===== src/rtl/alu_arbiter.sv =====
// alu_arbiter: round-robin sharing of one combinational 64-bit ALU among NREQ
// requesters; the result is registered and returned over a valid/ready response.
module alu_arbiter #(
    parameter int NREQ  = 2,
    parameter int CNT_W = 32
) (
    input  logic               clk,
    input  logic               reset,
    input  logic [NREQ-1:0]    req_valid,
    output logic [NREQ-1:0]    req_ready,
    input  logic [NREQ*64-1:0] req_a,
    input  logic [NREQ*64-1:0] req_b,
    input  logic [NREQ*4-1:0]  req_op,
    output logic [NREQ-1:0]    resp_valid,
    output logic [63:0]        resp_data,
    input  logic [NREQ-1:0]    resp_ready,
    output logic               busy,
    output logic [CNT_W-1:0]   contention_cnt
);
    localparam int IDX_W = (NREQ > 2) ? 2 : 1;

    typedef enum logic {IDLE, HOLD} state_e;

    state_e           state_q;
    logic [IDX_W-1:0] own_q;
    logic [IDX_W-1:0] last_q;
    logic [63:0]      data_q;
    logic [NREQ-1:0]  resp_valid_q;
    logic             busy_q;
    logic [CNT_W-1:0] cnt_q;
    logic [CNT_W-1:0] cnt_d;

    logic [63:0] a_arr  [NREQ];
    logic [63:0] b_arr  [NREQ];
    logic [3:0]  op_arr [NREQ];

    genvar gi;
    generate
        for (gi = 0; gi < NREQ; gi++) begin : g_unpack
            assign a_arr[gi]  = req_a[64*gi +: 64];
            assign b_arr[gi]  = req_b[64*gi +: 64];
            assign op_arr[gi] = req_op[4*gi +: 4];
        end
    endgenerate

    // Round-robin scan starting just after the most recently granted index.
    logic             cand_found;
    logic [IDX_W-1:0] cand_idx;
    logic [IDX_W-1:0] scan;

    always_comb begin
        cand_found = 1'b0;
        cand_idx   = '0;
        scan       = last_q;
        for (int k = 0; k < NREQ; k++) begin
            scan = (scan == IDX_W'(NREQ - 1)) ? '0 : scan + IDX_W'(1);
            if (!cand_found && req_valid[scan]) begin
                cand_found = 1'b1;
                cand_idx   = scan;
            end
        end
    end

    logic [63:0] a_sel;
    logic [63:0] b_sel;
    logic [3:0]  op_sel;
    logic [63:0] alu_res;

    assign a_sel  = a_arr[cand_idx];
    assign b_sel  = b_arr[cand_idx];
    assign op_sel = op_arr[cand_idx];

    always_comb begin
        alu_res = '0;
        case (op_sel)
            4'd0:    alu_res = a_sel + b_sel;
            4'd1:    alu_res = a_sel - b_sel;
            4'd2:    alu_res = a_sel & b_sel;
            4'd3:    alu_res = a_sel | b_sel;
            4'd4:    alu_res = a_sel ^ b_sel;
            4'd5:    alu_res = {63'd0, $signed(a_sel) < $signed(b_sel)};
            4'd6:    alu_res = {63'd0, a_sel < b_sel};
            4'd7:    alu_res = a_sel << b_sel[5:0];
            4'd8:    alu_res = a_sel >> b_sel[5:0];
            4'd9:    alu_res = $unsigned($signed(a_sel) >>> b_sel[5:0]);
            default: alu_res = '0;
        endcase
    end

    // A response handshake frees the result register in the same cycle, so a
    // new request can be accepted while the previous result is being taken.
    logic rfire;
    logic open_win;
    logic afire;

    assign rfire    = (state_q == HOLD) && resp_ready[own_q];
    assign open_win = !reset && ((state_q == IDLE) || rfire);
    assign afire    = open_win && cand_found;

    always_comb begin
        req_ready = '0;
        if (afire) begin
            req_ready[cand_idx] = 1'b1;
        end
    end

    // Clearing the lowest set bit leaves something only when two or more are set.
    logic multi_req;
    assign multi_req = |(req_valid & (req_valid - NREQ'(1)));

    always_comb begin
        cnt_d = cnt_q;
        if (multi_req && (cnt_q != '1)) begin
            cnt_d = cnt_q + CNT_W'(1);
        end
    end

    always_ff @(posedge clk) begin
        if (reset) begin
            state_q      <= IDLE;
            own_q        <= '0;
            last_q       <= IDX_W'(NREQ - 1);
            data_q       <= '0;
            resp_valid_q <= '0;
            busy_q       <= 1'b0;
            cnt_q        <= '0;
        end else begin
            cnt_q <= cnt_d;
            case (state_q)
                IDLE: begin
                    if (afire) begin
                        state_q      <= HOLD;
                        data_q       <= alu_res;
                        own_q        <= cand_idx;
                        last_q       <= cand_idx;
                        resp_valid_q <= req_ready;
                        busy_q       <= 1'b1;
                    end
                end
                HOLD: begin
                    if (afire) begin
                        data_q       <= alu_res;
                        own_q        <= cand_idx;
                        last_q       <= cand_idx;
                        resp_valid_q <= req_ready;
                    end else if (rfire) begin
                        state_q      <= IDLE;
                        resp_valid_q <= '0;
                        busy_q       <= 1'b0;
                    end
                end
                default: begin
                    state_q <= IDLE;
                end
            endcase
        end
    end

    assign resp_valid     = resp_valid_q;
    assign resp_data      = data_q;
    assign busy           = busy_q;
    assign contention_cnt = cnt_q;

endmodule


===== config.mk =====
export PLATFORM = asap7
export DESIGN_NAME = alu_arbiter
export DESIGN_NICKNAME = d
export VERILOG_FILES = /design/src/rtl/alu_arbiter.sv
export SDC_FILE = /design/constraint.sdc
export NUM_CORES = 1
export LEC_CHECK = 0
export ABC_CLOCK_PERIOD_IN_PS = 670
export BUFFER_PORTS_ARGS = -buffer_cell BUFx2_ASAP7_75t_R
export CAP_MARGIN = 5
export CORE_AREA = 1 1 31.2 31.4
export CORNER = BC
export CTS_BUF_LIST = BUFx8_ASAP7_75t_R
export CTS_CLUSTER_DIAMETER = 8
export CTS_CLUSTER_SIZE = 40
export DETAILED_ROUTE_END_ITERATION = 8
export DIE_AREA = 0 0 32.2 32.4
export PLACE_DENSITY = 0.71
export SYNTH_ARGS = -nofsm -noshare
export SYNTH_HDL_FRONTEND = slang
export SYNTH_SLANG_ARGS = --single-unit

===== constraint.sdc =====
# times in ps, capacitances in fF
create_clock -name clk -period 670 [get_ports clk]
set_clock_uncertainty 15 [all_clocks]
set_input_delay 33.5 -clock clk [delete_from_list [all_inputs] [get_ports clk]]
set_output_delay 33.5 -clock clk [all_outputs]
set_load 5 [all_outputs]

==> impl_metrics.csv, run 1 <==
group,metric,value,unit
run_status,status,"finished with violations",
run_status,violations,"max-slew violations, negative setup slack",
setup_path,start_kind,"flop",
clocking,cts_buffers,9,
route,wl_m2,5408,microns
timing,tightest_slew,502.5,ps
yosys,syn_area,452.5,sq um
timing,setup_viol,28,
setup_path,crit_family,"compound AO/OA/AOI/OAI gates",
cells_and_area,diodes,0,
route,drt-initial-drc-count,2185,
yosys,ys_seq_elements,102,
power,internal_power,1.240,mW
clocking,root_buffer,"BUFx8",
setup_path,path_buf_inv,2,
cells_and_area,multi_input_area,383.6,sq um
place,numPortBuffers,370,
setup_path,path_max_fanout,169,
power,fin_total_pwr,2.476,mW
route,wirelength,19170,microns
yosys,async_flop_share,0,%
power,seqPwrFrac,11.4,%
timing,slew_violations,104,
setup_path,crit_top_cell,"OA211x2",
floorplanning,die_y,32.40,microns
yosys,syn-mean-instance-area,0.1029,sq um
clocking,clkSinkCount,102,
clocking,clock_latency,47,ps
clocking,cts_setup_buffers,0,
power,powerDensity,5240,mW/mm^2
cells_and_area,nets,4763,
setup_path,slowest_delay,121,ps
timing,fin_crit_sh,107.7,%
cells_and_area,drive_above_1_share,45.15,%
yosys,ys_warn_count,1,
timing,finalCriticalPeriod,721.3,ps
global_route,grt_pass1_wl,25870,microns
cells_and_area,nFillCells,5178,
timing,max_clock_freq,1.386,GHz
floorplanning,start_util,49.66,%
floorplanning,rows,112,
floorplanning,die_x,32.20,microns
power,p_leak,320.1,nW
timing,finalHoldViolations,0,
global_route,grt.total_usage,20.80,%
setup_path,slowest_stage,"NAND2x1",
yosys,synth_cell_types,48,
timing,finalWorstSetupSlack,-51.30,ps
setup_path,path_class,"flop to flop",
yosys,postSynthCellCount,4396,
clocking,cts_resized,0,
cells_and_area,final_cell_area,472.6,sq um
yosys,ys.flop_type,"DFFHQNx1",
clocking,htreeDepth,3,
global_route,grt_max_degree,170,
timing,max-slew-margin-rel,-57.05,%
place,gp_congestion,0.8021,
floorplanning,die-area,0.001043,sq mm
setup_path,crit_required,693,ps
setup_path,cp_cell_sequence,"BUFx6f, OA211x2, AOI21x1, BUFx6f, NAND2x1, OA211x2, AND2x2, AO21x1, OAI21x1, OA21x2, OA211x2, OA211x2, NOR2x1",
job,max_cap_violations,0,
cells_and_area,layout-area-overhead-vs-synth,4.447,%
floorplanning,pin_count,371,
floorplanning,coreArea,911.2,sq um
route,dr_wl_m4,4594,microns
timing,rsz0062_at_grt,"no",
clocking,cts_hold_buf,0,
cells_and_area,final_cells,4777,
clocking,cts_buffer_depth,2,
place,place_area,468.8,sq um
power,p_sw,1.236,mW
power,power_frac_comb,81.3,%
route,vias,48608,
clocking,cts_tree,"built",
route,drc,0,
route,avgViaCountPerCell,10.18,
hold_path,worstHoldPathType,"primary input to flop",
power,p_clk_share,7.3,%
power,vdd.ir_drop.worst,2023,uV
place,place_hpwl,15710,microns
place,dp_cells,4761,
clocking,clkTransAtPathRegs,21,ps
route,dr_wl_m3,7500,microns
power,netSwitchingFraction,49.92,%
setup_path,end_kind,"flop",
route,dr.pass1.iters,5,
yosys,syn_nets,4668,
route,wl_per_cell,4.013,microns
timing,setup-tns-final,-591.2,ps
setup_path,arrival,744,ps
route,detail-route-antenna-nets,0,
global_route,overflow,0,
cells_and_area,regArea,29.77,sq um
yosys,synth-seq-area-share,6.573,%
global_route,first_global_vias,38834,
tightest hold or removal path, delay by kind of cell:
| kind | cells | cell delay (ps) |
|---|---|---|
| buffers and inverters | 1 | 16 |
| AND/OR/NAND/NOR | 2 | 33 |
power by group through the flow:
stage	Sequential [mW]	Combinational, mW	Clock (mW)
after floorplan	0.287	1.61	0
after global placement	0.289	1.93	0
after detailed placement	0.290	1.93	0
after CTS	0.282	1.94	0.181
after global routing	0.283	2.02	0.188
final	0.282	2.01	0.180
area by class of cell:
cell class                      instances  area share (%)
Timing Repair Buffer                  450           7.460
Multi-Input combinational cell       3655           81.16
Clock inverter                          7          0.4720
Inverter                              273           2.542
Tap cell                              281           1.734
Sequential cell                       102           6.300
Clock buffer                            9          0.3332
per-layer routing:
layer	part of all wire [%]	up-vias	track usage (%)
M7	0.22	-	0.4076
M6	1.3	14	1.284
M5	7.2	167	8.715
M4	24	1080	14.84
M3	39	6521	34.63
M2	28	24557	44.31
M1	-	16269	-
sequential cells by signal, indices dropped and copies added (netlist names):
signal and cells:
last_q 1, state_q 1, resp_valid 2, busy 1, own_q 1, contention_cnt 32, resp_data 64
path summary, 6_finish.rpt:
path	startpoint	to	slack [ps]	cells after the start
worst max-delay path	last_q	resp_data[60]	-51	13
worst min-delay path	req_valid[0]	state_q	12	3
worst max register to register	last_q	resp_data[60]	-51	13
worst min register to register	contention_cnt[31]	contention_cnt[31]	25	1
through the flow:
step	hold slack, ps	util [%]	setup WS (ps)
6_report	11.76	51.87	-51.30
5_1_grt	9.581	51.87	69.88
4_1_cts	7.765	51.87	101.3
3_5_place_dp	25.13	51.45	82.52
3_3_place_gp	24.52	51.45	87.72
2_1_floorplan	22.27	-	150.6
cell families (layout without fill, tap and decap cells):
| kind of cell | count (synthesis) | after routing | synth area share, % |
|---|---|---|---|
| simple gates | 1499 | 1499 | 29.61 |
| fa+ha+maj | 120 | 120 | 3.512 |
| buf+inv | 639 | 739 | 8.674 |
| flops | 102 | 102 | 6.573 |
| xor+xnor | 166 | 166 | 5.887 |
| compound gates | 1870 | 1870 | 45.74 |
synth_stat cells (all sizes together), types with 44 or more instances:
cell	number	area, sq um
OR3	245	21.43
AND2	432	37.79
AND3	217	19.10
AO32	44	5.132
AOI21	139	16.21
OR4	54	5.511
XOR2	109	17.48
OAI21	105	12.25
BUF	366	27.26
NAND2	155	13.62
AO221	130	18.95
MAJ	118	15.48
OA211	339	39.54
OA21	260	26.54
DFFHQN	102	29.74
INV	273	11.98
NOR2	190	16.62
AO21	711	62.23
OR2	153	13.38
XNOR2	57	9.156
cells in the final DEF, fill, tap and decap left out, drive strengths merged, types with 13 or more instances in the layout:
cell    netlist  routed
AO21        711     711
BUF         366     459
AND2        432     432
OA211       339     339
INV         273     274
OA21        260     260
OR3         245     245
AND3        217     217
NOR2        190     190
NAND2       155     155
OR2         153     153
AOI21       139     139
AO221       130     130
MAJ         118     118
XOR2        109     109
OAI21       105     105
DFFHQN      102     102
XNOR2        57      57
OR4          54      54
AO32         44      44
AOI211       25      25
AND4         22      22
OA22         19      19
OAI22        18      18
AO31         16      16
AO211        16      16
OA31         16      16
OR5          13      13
No activity file was read; power rests on OpenSTA's default activity.
==> run 2, diff against run 1 <==
--- a/config.mk
+++ b/config.mk
@@ -6,7 +6,7 @@
 export NUM_CORES = 1
 export LEC_CHECK = 0
 export ABC_CLOCK_PERIOD_IN_PS = 670
-export BUFFER_PORTS_ARGS = -buffer_cell BUFx2_ASAP7_75t_R
+export BUFFER_PORTS_ARGS = -buffer_cell BUFx4_ASAP7_75t_R
 export CAP_MARGIN = 5
 export CORE_AREA = 1 1 31.2 31.4
 export CORNER = BC
==> impl_metrics.csv, run 2 (synthesized netlist as in run 1, its figures left out) <==
group,metric,value,unit
power,power_frac_comb,81.7,%
hold_path,worstHoldPathType,"primary input to flop",
clocking,htreeDepth,3,
floorplanning,start_util,49.66,%
power,p_clk_share,7.1,%
route,wl_per_cell,4.084,microns
timing,finalCriticalPeriod,689.9,ps
power,internal_power,1.273,mW
setup_path,rrSetupSlack,-20,ps
place,numPortBuffers,370,
cells_and_area,layout_commonest_cell,"AO21x1",
route,detail-route-antenna-nets,0,
timing,finalWorstSetupSlack,-19.88,ps
clocking,clkTransAtPathRegs,20,ps
timing,max-slew-margin-rel,-23.47,%
setup_path,start_kind,"flop",
setup_path,end_kind,"flop",
cells_and_area,nFillCells,5115,
timing,setup-tns-final,-73.88,ps
floorplanning,pin_count,371,
run_status,violations,"max-slew violations, negative setup slack",
job,max_cap_violations,0,
timing,setup_viol,7,
power,p_sw,1.240,mW
global_route,grt.total_usage,21.11,%
power,seqPwrFrac,11.2,%
timing,max_clock_freq,1.450,GHz
floorplanning,die-area,0.001043,sq mm
cells_and_area,diodes,0,
setup_path,path_max_fanout,138,
setup_path,crit_required,691,ps
timing,fin_crit_sh,103.0,%
cells_and_area,regArea,29.77,sq um
clocking,clkSinkCount,102,
cells_and_area,layout-area-overhead-vs-synth,6.689,%
global_route,first_global_vias,39053,
clocking,cts_resized,0,
cells_and_area,nets,4759,
global_route,grt_max_degree,169,
clocking,cts_tree,"built",
clocking,clock_latency,46,ps
route,wirelength,19490,microns
cells_and_area,drive_above_1_share,45.10,%
route,dr.pass1.iters,5,
timing,rsz0062_at_grt,"no",
floorplanning,die_y,32.40,microns
cells_and_area,largest_reg_flops,64,
clocking,cts_buffer_depth,2,
setup_path,arrival,711,ps
power,fin_total_pwr,2.513,mW
power,netSwitchingFraction,49.34,%
global_route,grt_pass1_wl,26120,microns
clocking,cts_hold_buf,0,
timing,finalHoldViolations,0,
route,vias,48563,
run_status,status,"finished with violations",
power,vdd.ir_drop.worst,2072,uV
route,drc,0,
floorplanning,die_x,32.20,microns
power,p_leak,332.2,nW
cells_and_area,multi_input_area,383.6,sq um
timing,slew_violations,55,
power,powerDensity,5205,mW/mm^2
route,drt-initial-drc-count,1949,
clocking,cts_buffers,9,
floorplanning,rows,112,
place,gp_congestion,0.8017,
clocking,cts_setup_buffers,0,
timing,tightest_slew,395.1,ps
floorplanning,coreArea,911.2,sq um
cells_and_area,layout_common_cells,"AO21x1, AND2x2, BUFx4",
global_route,overflow,0,
place,place_hpwl,15940,microns
route,avgViaCountPerCell,10.17,
clocking,root_buffer,"BUFx8",
setup_path,path_class,"flop to flop",
## run 2: cell types whose count changed in the layout (fill, tap and decap cells not counted), sizes merged
cell	delta
INV	+2
CKINVDC	-2
BUF	-4
## run 2: area by class of cell
type	instances	share of cell area (%)
inverters	273	2.489
flip-flops and latches	102	6.167
repair buffers	446	9.502
clock buffers	9	0.3262
multi-input cells	3655	79.45
well taps	281	1.697
clock inverters	7	0.3654
## run 2: final timing paths
path / startpoint / to / cells past startpoint
worst max-delay path: last_q / resp_data[35] / 14
worst min-delay path: req_valid[0] / state_q / 3
worst max register to register: last_q / resp_data[35] / 14
worst min register to register: contention_cnt[31] / contention_cnt[31] / 1
## run 2: metal layers
| layer | wire [microns] | global-route usage, % | part of all wire (%) | up-vias |
|---|---|---|---|---|
| M5 | 1429 | 9.103 | 7.3 | 168 |
| M1 | - | - | - | 16261 |
| M4 | 4578 | 15.35 | 23 | 1041 |
| M2 | 5435 | 43.88 | 28 | 24750 |
| M3 | 7727 | 35.52 | 40 | 6315 |
| M7 | 73 | 0.6543 | 0.37 | - |
| M6 | 248 | 1.337 | 1.3 | 28 |
## run 2: worst max-delay path, cell delays in order, from the launching register on
cell and delay (ps):
DFFHQNx3 55, BUFx6f 22, BUFx16f 33, OA211x2 50, AOI21x1 23, BUFx6f 32
AND3x1 49, AO21x1 25, AO21x1 24, AO21x1 25, AO32x1 20, AO22x1 25
AO221x1 25, AO221x1 22, OA21x2 18
## run 2: per-stage QoR
stage	instances	worst slack (ps)	hold slack (ps)	instance area (sq um)	util [%]
final	4773	-19.88	10.76	482.7	52.98
after global placement	4756	76.45	23.58	479.1	52.58
after detailed placement	4756	75.26	25.13	479.1	52.58
after global routing	4773	32.60	9.395	482.7	52.98
after floorplan	4396	150.6	22.27	452.5	-
after CTS	4772	77.04	9.019	482.4	52.94
## run 2: power groups by stage
stage / Combinational (mW) / Sequential [mW] / Clock (mW)
2_1_floorplan: 1.61 / 0.287 / 0
3_3_place_gp: 1.97 / 0.289 / 0
3_5_place_dp: 1.98 / 0.289 / 0
4_1_cts: 1.98 / 0.282 / 0.180
5_1_grt: 2.06 / 0.282 / 0.186
6_report: 2.05 / 0.281 / 0.179
==> run 3, diff against run 2 <==
--- a/config.mk
+++ b/config.mk
@@ -5,13 +5,13 @@
 export SDC_FILE = /design/constraint.sdc
 export NUM_CORES = 1
 export LEC_CHECK = 0
-export ABC_CLOCK_PERIOD_IN_PS = 670
+export ABC_CLOCK_PERIOD_IN_PS = 820
 export BUFFER_PORTS_ARGS = -buffer_cell BUFx4_ASAP7_75t_R
-export CAP_MARGIN = 5
+export CAP_MARGIN = 20
 export CORE_AREA = 1 1 31.2 31.4
 export CORNER = BC
 export CTS_BUF_LIST = BUFx8_ASAP7_75t_R
-export CTS_CLUSTER_DIAMETER = 8
+export CTS_CLUSTER_DIAMETER = 10
 export CTS_CLUSTER_SIZE = 40
 export DETAILED_ROUTE_END_ITERATION = 8
 export DIE_AREA = 0 0 32.2 32.4
==> constraint.sdc (replaced) <==
# times in ps, capacitances in fF
create_clock -name clk -period 820 [get_ports clk]
set_clock_uncertainty 15 [all_clocks]
set_input_delay 41 -clock clk [delete_from_list [all_inputs] [get_ports clk]]
set_output_delay 41 -clock clk [all_outputs]
set_load 5 [all_outputs]
==> impl_metrics.csv, run 3 (synthesized netlist as in run 1, its figures left out) <==
group,metric,value,unit
cells_and_area,utilization,52.72,%
setup_path,path_max_fanout,130,
power,p_leak,330.3,nW
route,drt-initial-drc-count,1899,
hold_path,min-delay-start,"req_valid[0]",
power,vdd.ir_drop.worst,1411,uV
cells_and_area,drive_above_1_share,44.84,%
job,max_cap_violations,0,
cells_and_area,layout_common_cells,"AO21x1, AND2x2, BUFx4",
clocking,clkSinkCount,102,
place,numPortBuffers,370,
setup_path,crit_required,850,ps
floorplanning,die_x,32.20,microns
route,wirelength,19340,microns
place,place_area,477.1,sq um
route,wl_per_cell,4.070,microns
timing,setup_viol,0,
setup_path,end_kind,"flop",
hold_path,worstHoldPathType,"primary input to flop",
route,avgViaCountPerCell,10.12,
run_status,status,"completed",
floorplanning,die-area,0.001043,sq mm
clocking,clock_latency,47,ps
setup_path,start_kind,"flop",
cells_and_area,nets,4738,
route,detail-route-antenna-nets,0,
global_route,grt.total_usage,21.07,%
setup_path,setup.worst_path.start,"last_q",
clocking,cts_hold_buf,0,
global_route,grt_pass1_wl,26160,microns
cells_and_area,diodes,0,
setup_path,arrival,734,ps
cells_and_area,final_cell_area,480.4,sq um
clocking,cts_resized,0,
route,vias,48078,
place,place_hpwl,15630,microns
clocking,cts_setup_buffers,0,
power,power_frac_comb,81.4,%
floorplanning,coreArea,911.2,sq um
power,fin_total_pwr,2.042,mW
clocking,clkTransAtPathRegs,20,ps
power,netSwitchingFraction,49.30,%
power,internal_power,1.035,mW
power,seqPwrFrac,11.4,%
route,dr.pass1.iters,8,
clocking,root_buffer,"BUFx8",
clocking,cts_buffers,9,
setup_path,worstReg2RegStart,"last_q",
clocking,cts_tree,"built",
clocking,cts_buffer_depth,2,
cells_and_area,layout-area-overhead-vs-synth,6.170,%
place,dp_cells,4736,
cells_and_area,final_cells,4752,
power,p_clk_share,7.2,%
cells_and_area,largest_reg_flops,64,
floorplanning,rows,112,
power,powerDensity,4252,mW/mm^2
place,gp_congestion,0.7883,
route,drc,0,
global_route,first_global_vias,39090,
power,p_sw,1.007,mW
floorplanning,pin_count,371,
timing,slew_violations,0,
cells_and_area,layout_commonest_cell,"AO21x1",
timing,max-slew-margin-rel,12.62,%
timing,max_clock_freq,1.421,GHz
setup_path,path_class,"flop to flop",
global_route,grt_max_degree,171,
timing,fin_crit_sh,85.81,%
floorplanning,die_y,32.40,microns
clocking,htreeDepth,3,
global_route,overflow,0,
floorplanning,start_util,49.66,%
timing,rsz0062_at_grt,"no",
timing,tightest_slew,279.6,ps
timing,setup-tns-final,0,ps
timing,finalHoldViolations,0,
timing,finalCriticalPeriod,703.6,ps
## run 3: cell types whose count changed in the layout (fill, tap and decap cells not counted), sizes merged
| cell | previous run | this run |
|---|---|---|
| BUF | 455 | 434 |
## run 3: metal layers
| layer | share of wire (%) | vias up | wire, microns | global-route usage, % |
|---|---|---|---|---|
| M4 | 24 | 1065 | 4695 | 16.53 |
| M3 | 39 | 6189 | 7576 | 34.97 |
| M5 | 7.4 | 148 | 1437 | 9.103 |
| M7 | 0.22 | - | 42 | 0.3754 |
| M2 | 28 | 24436 | 5392 | 43.60 |
| M1 | - | 16219 | - | - |
| M6 | 1.0 | 21 | 197 | 0.9644 |
## run 3: cell type report
class                      count  area [sq um]
inverter                     273         12.01
multi-input combinational   3655         383.6
timing repair buffer         425         43.57
sequential                   102         29.77
fill                        5176         430.8
clock inverter                 7         1.720
tap                          281         8.194
clock buffer                   9         1.575
## run 3: power groups by stage
stage | Sequential [mW] | Combinational (mW) | Clock (mW)
global route | 0.233 | 1.67 | 0.153
detailed placement | 0.239 | 1.60 | 0
CTS | 0.232 | 1.61 | 0.147
finish | 0.232 | 1.66 | 0.147
floorplan | 0.235 | 1.32 | 0
global placement | 0.238 | 1.60 | 0
## run 3: worst paths after layout
path                   endpoint  slack (ps)  depth (start not counted)
min reg2reg  contention_cnt[31]          24                          1
max reg2reg       resp_data[26]         116                         13
min                     state_q          22                          3
max               resp_data[26]         116                         13
## run 3: stage by stage
step	setup WS (ps)	hold slack, ps
global placement	171.3	23.48
CTS	166.2	18.41
finish	116.4	22.14
detailed placement	165.6	24.82
global route	146.3	20.18
floorplan	300.6	22.27
## run 3: critical path, stage by stage, from the launching register on
cell	delay, ps
DFFHQNx3	78
BUFx6f	40
OA21x2	76
AND2x2	30
AO21x1	41
NOR2x1	64
AO21x2	62
BUFx6f	41
AO21x1	23
OA211x2	28
OR3x1	21
AO221x1	22
AO221x1	27
OA21x2	15
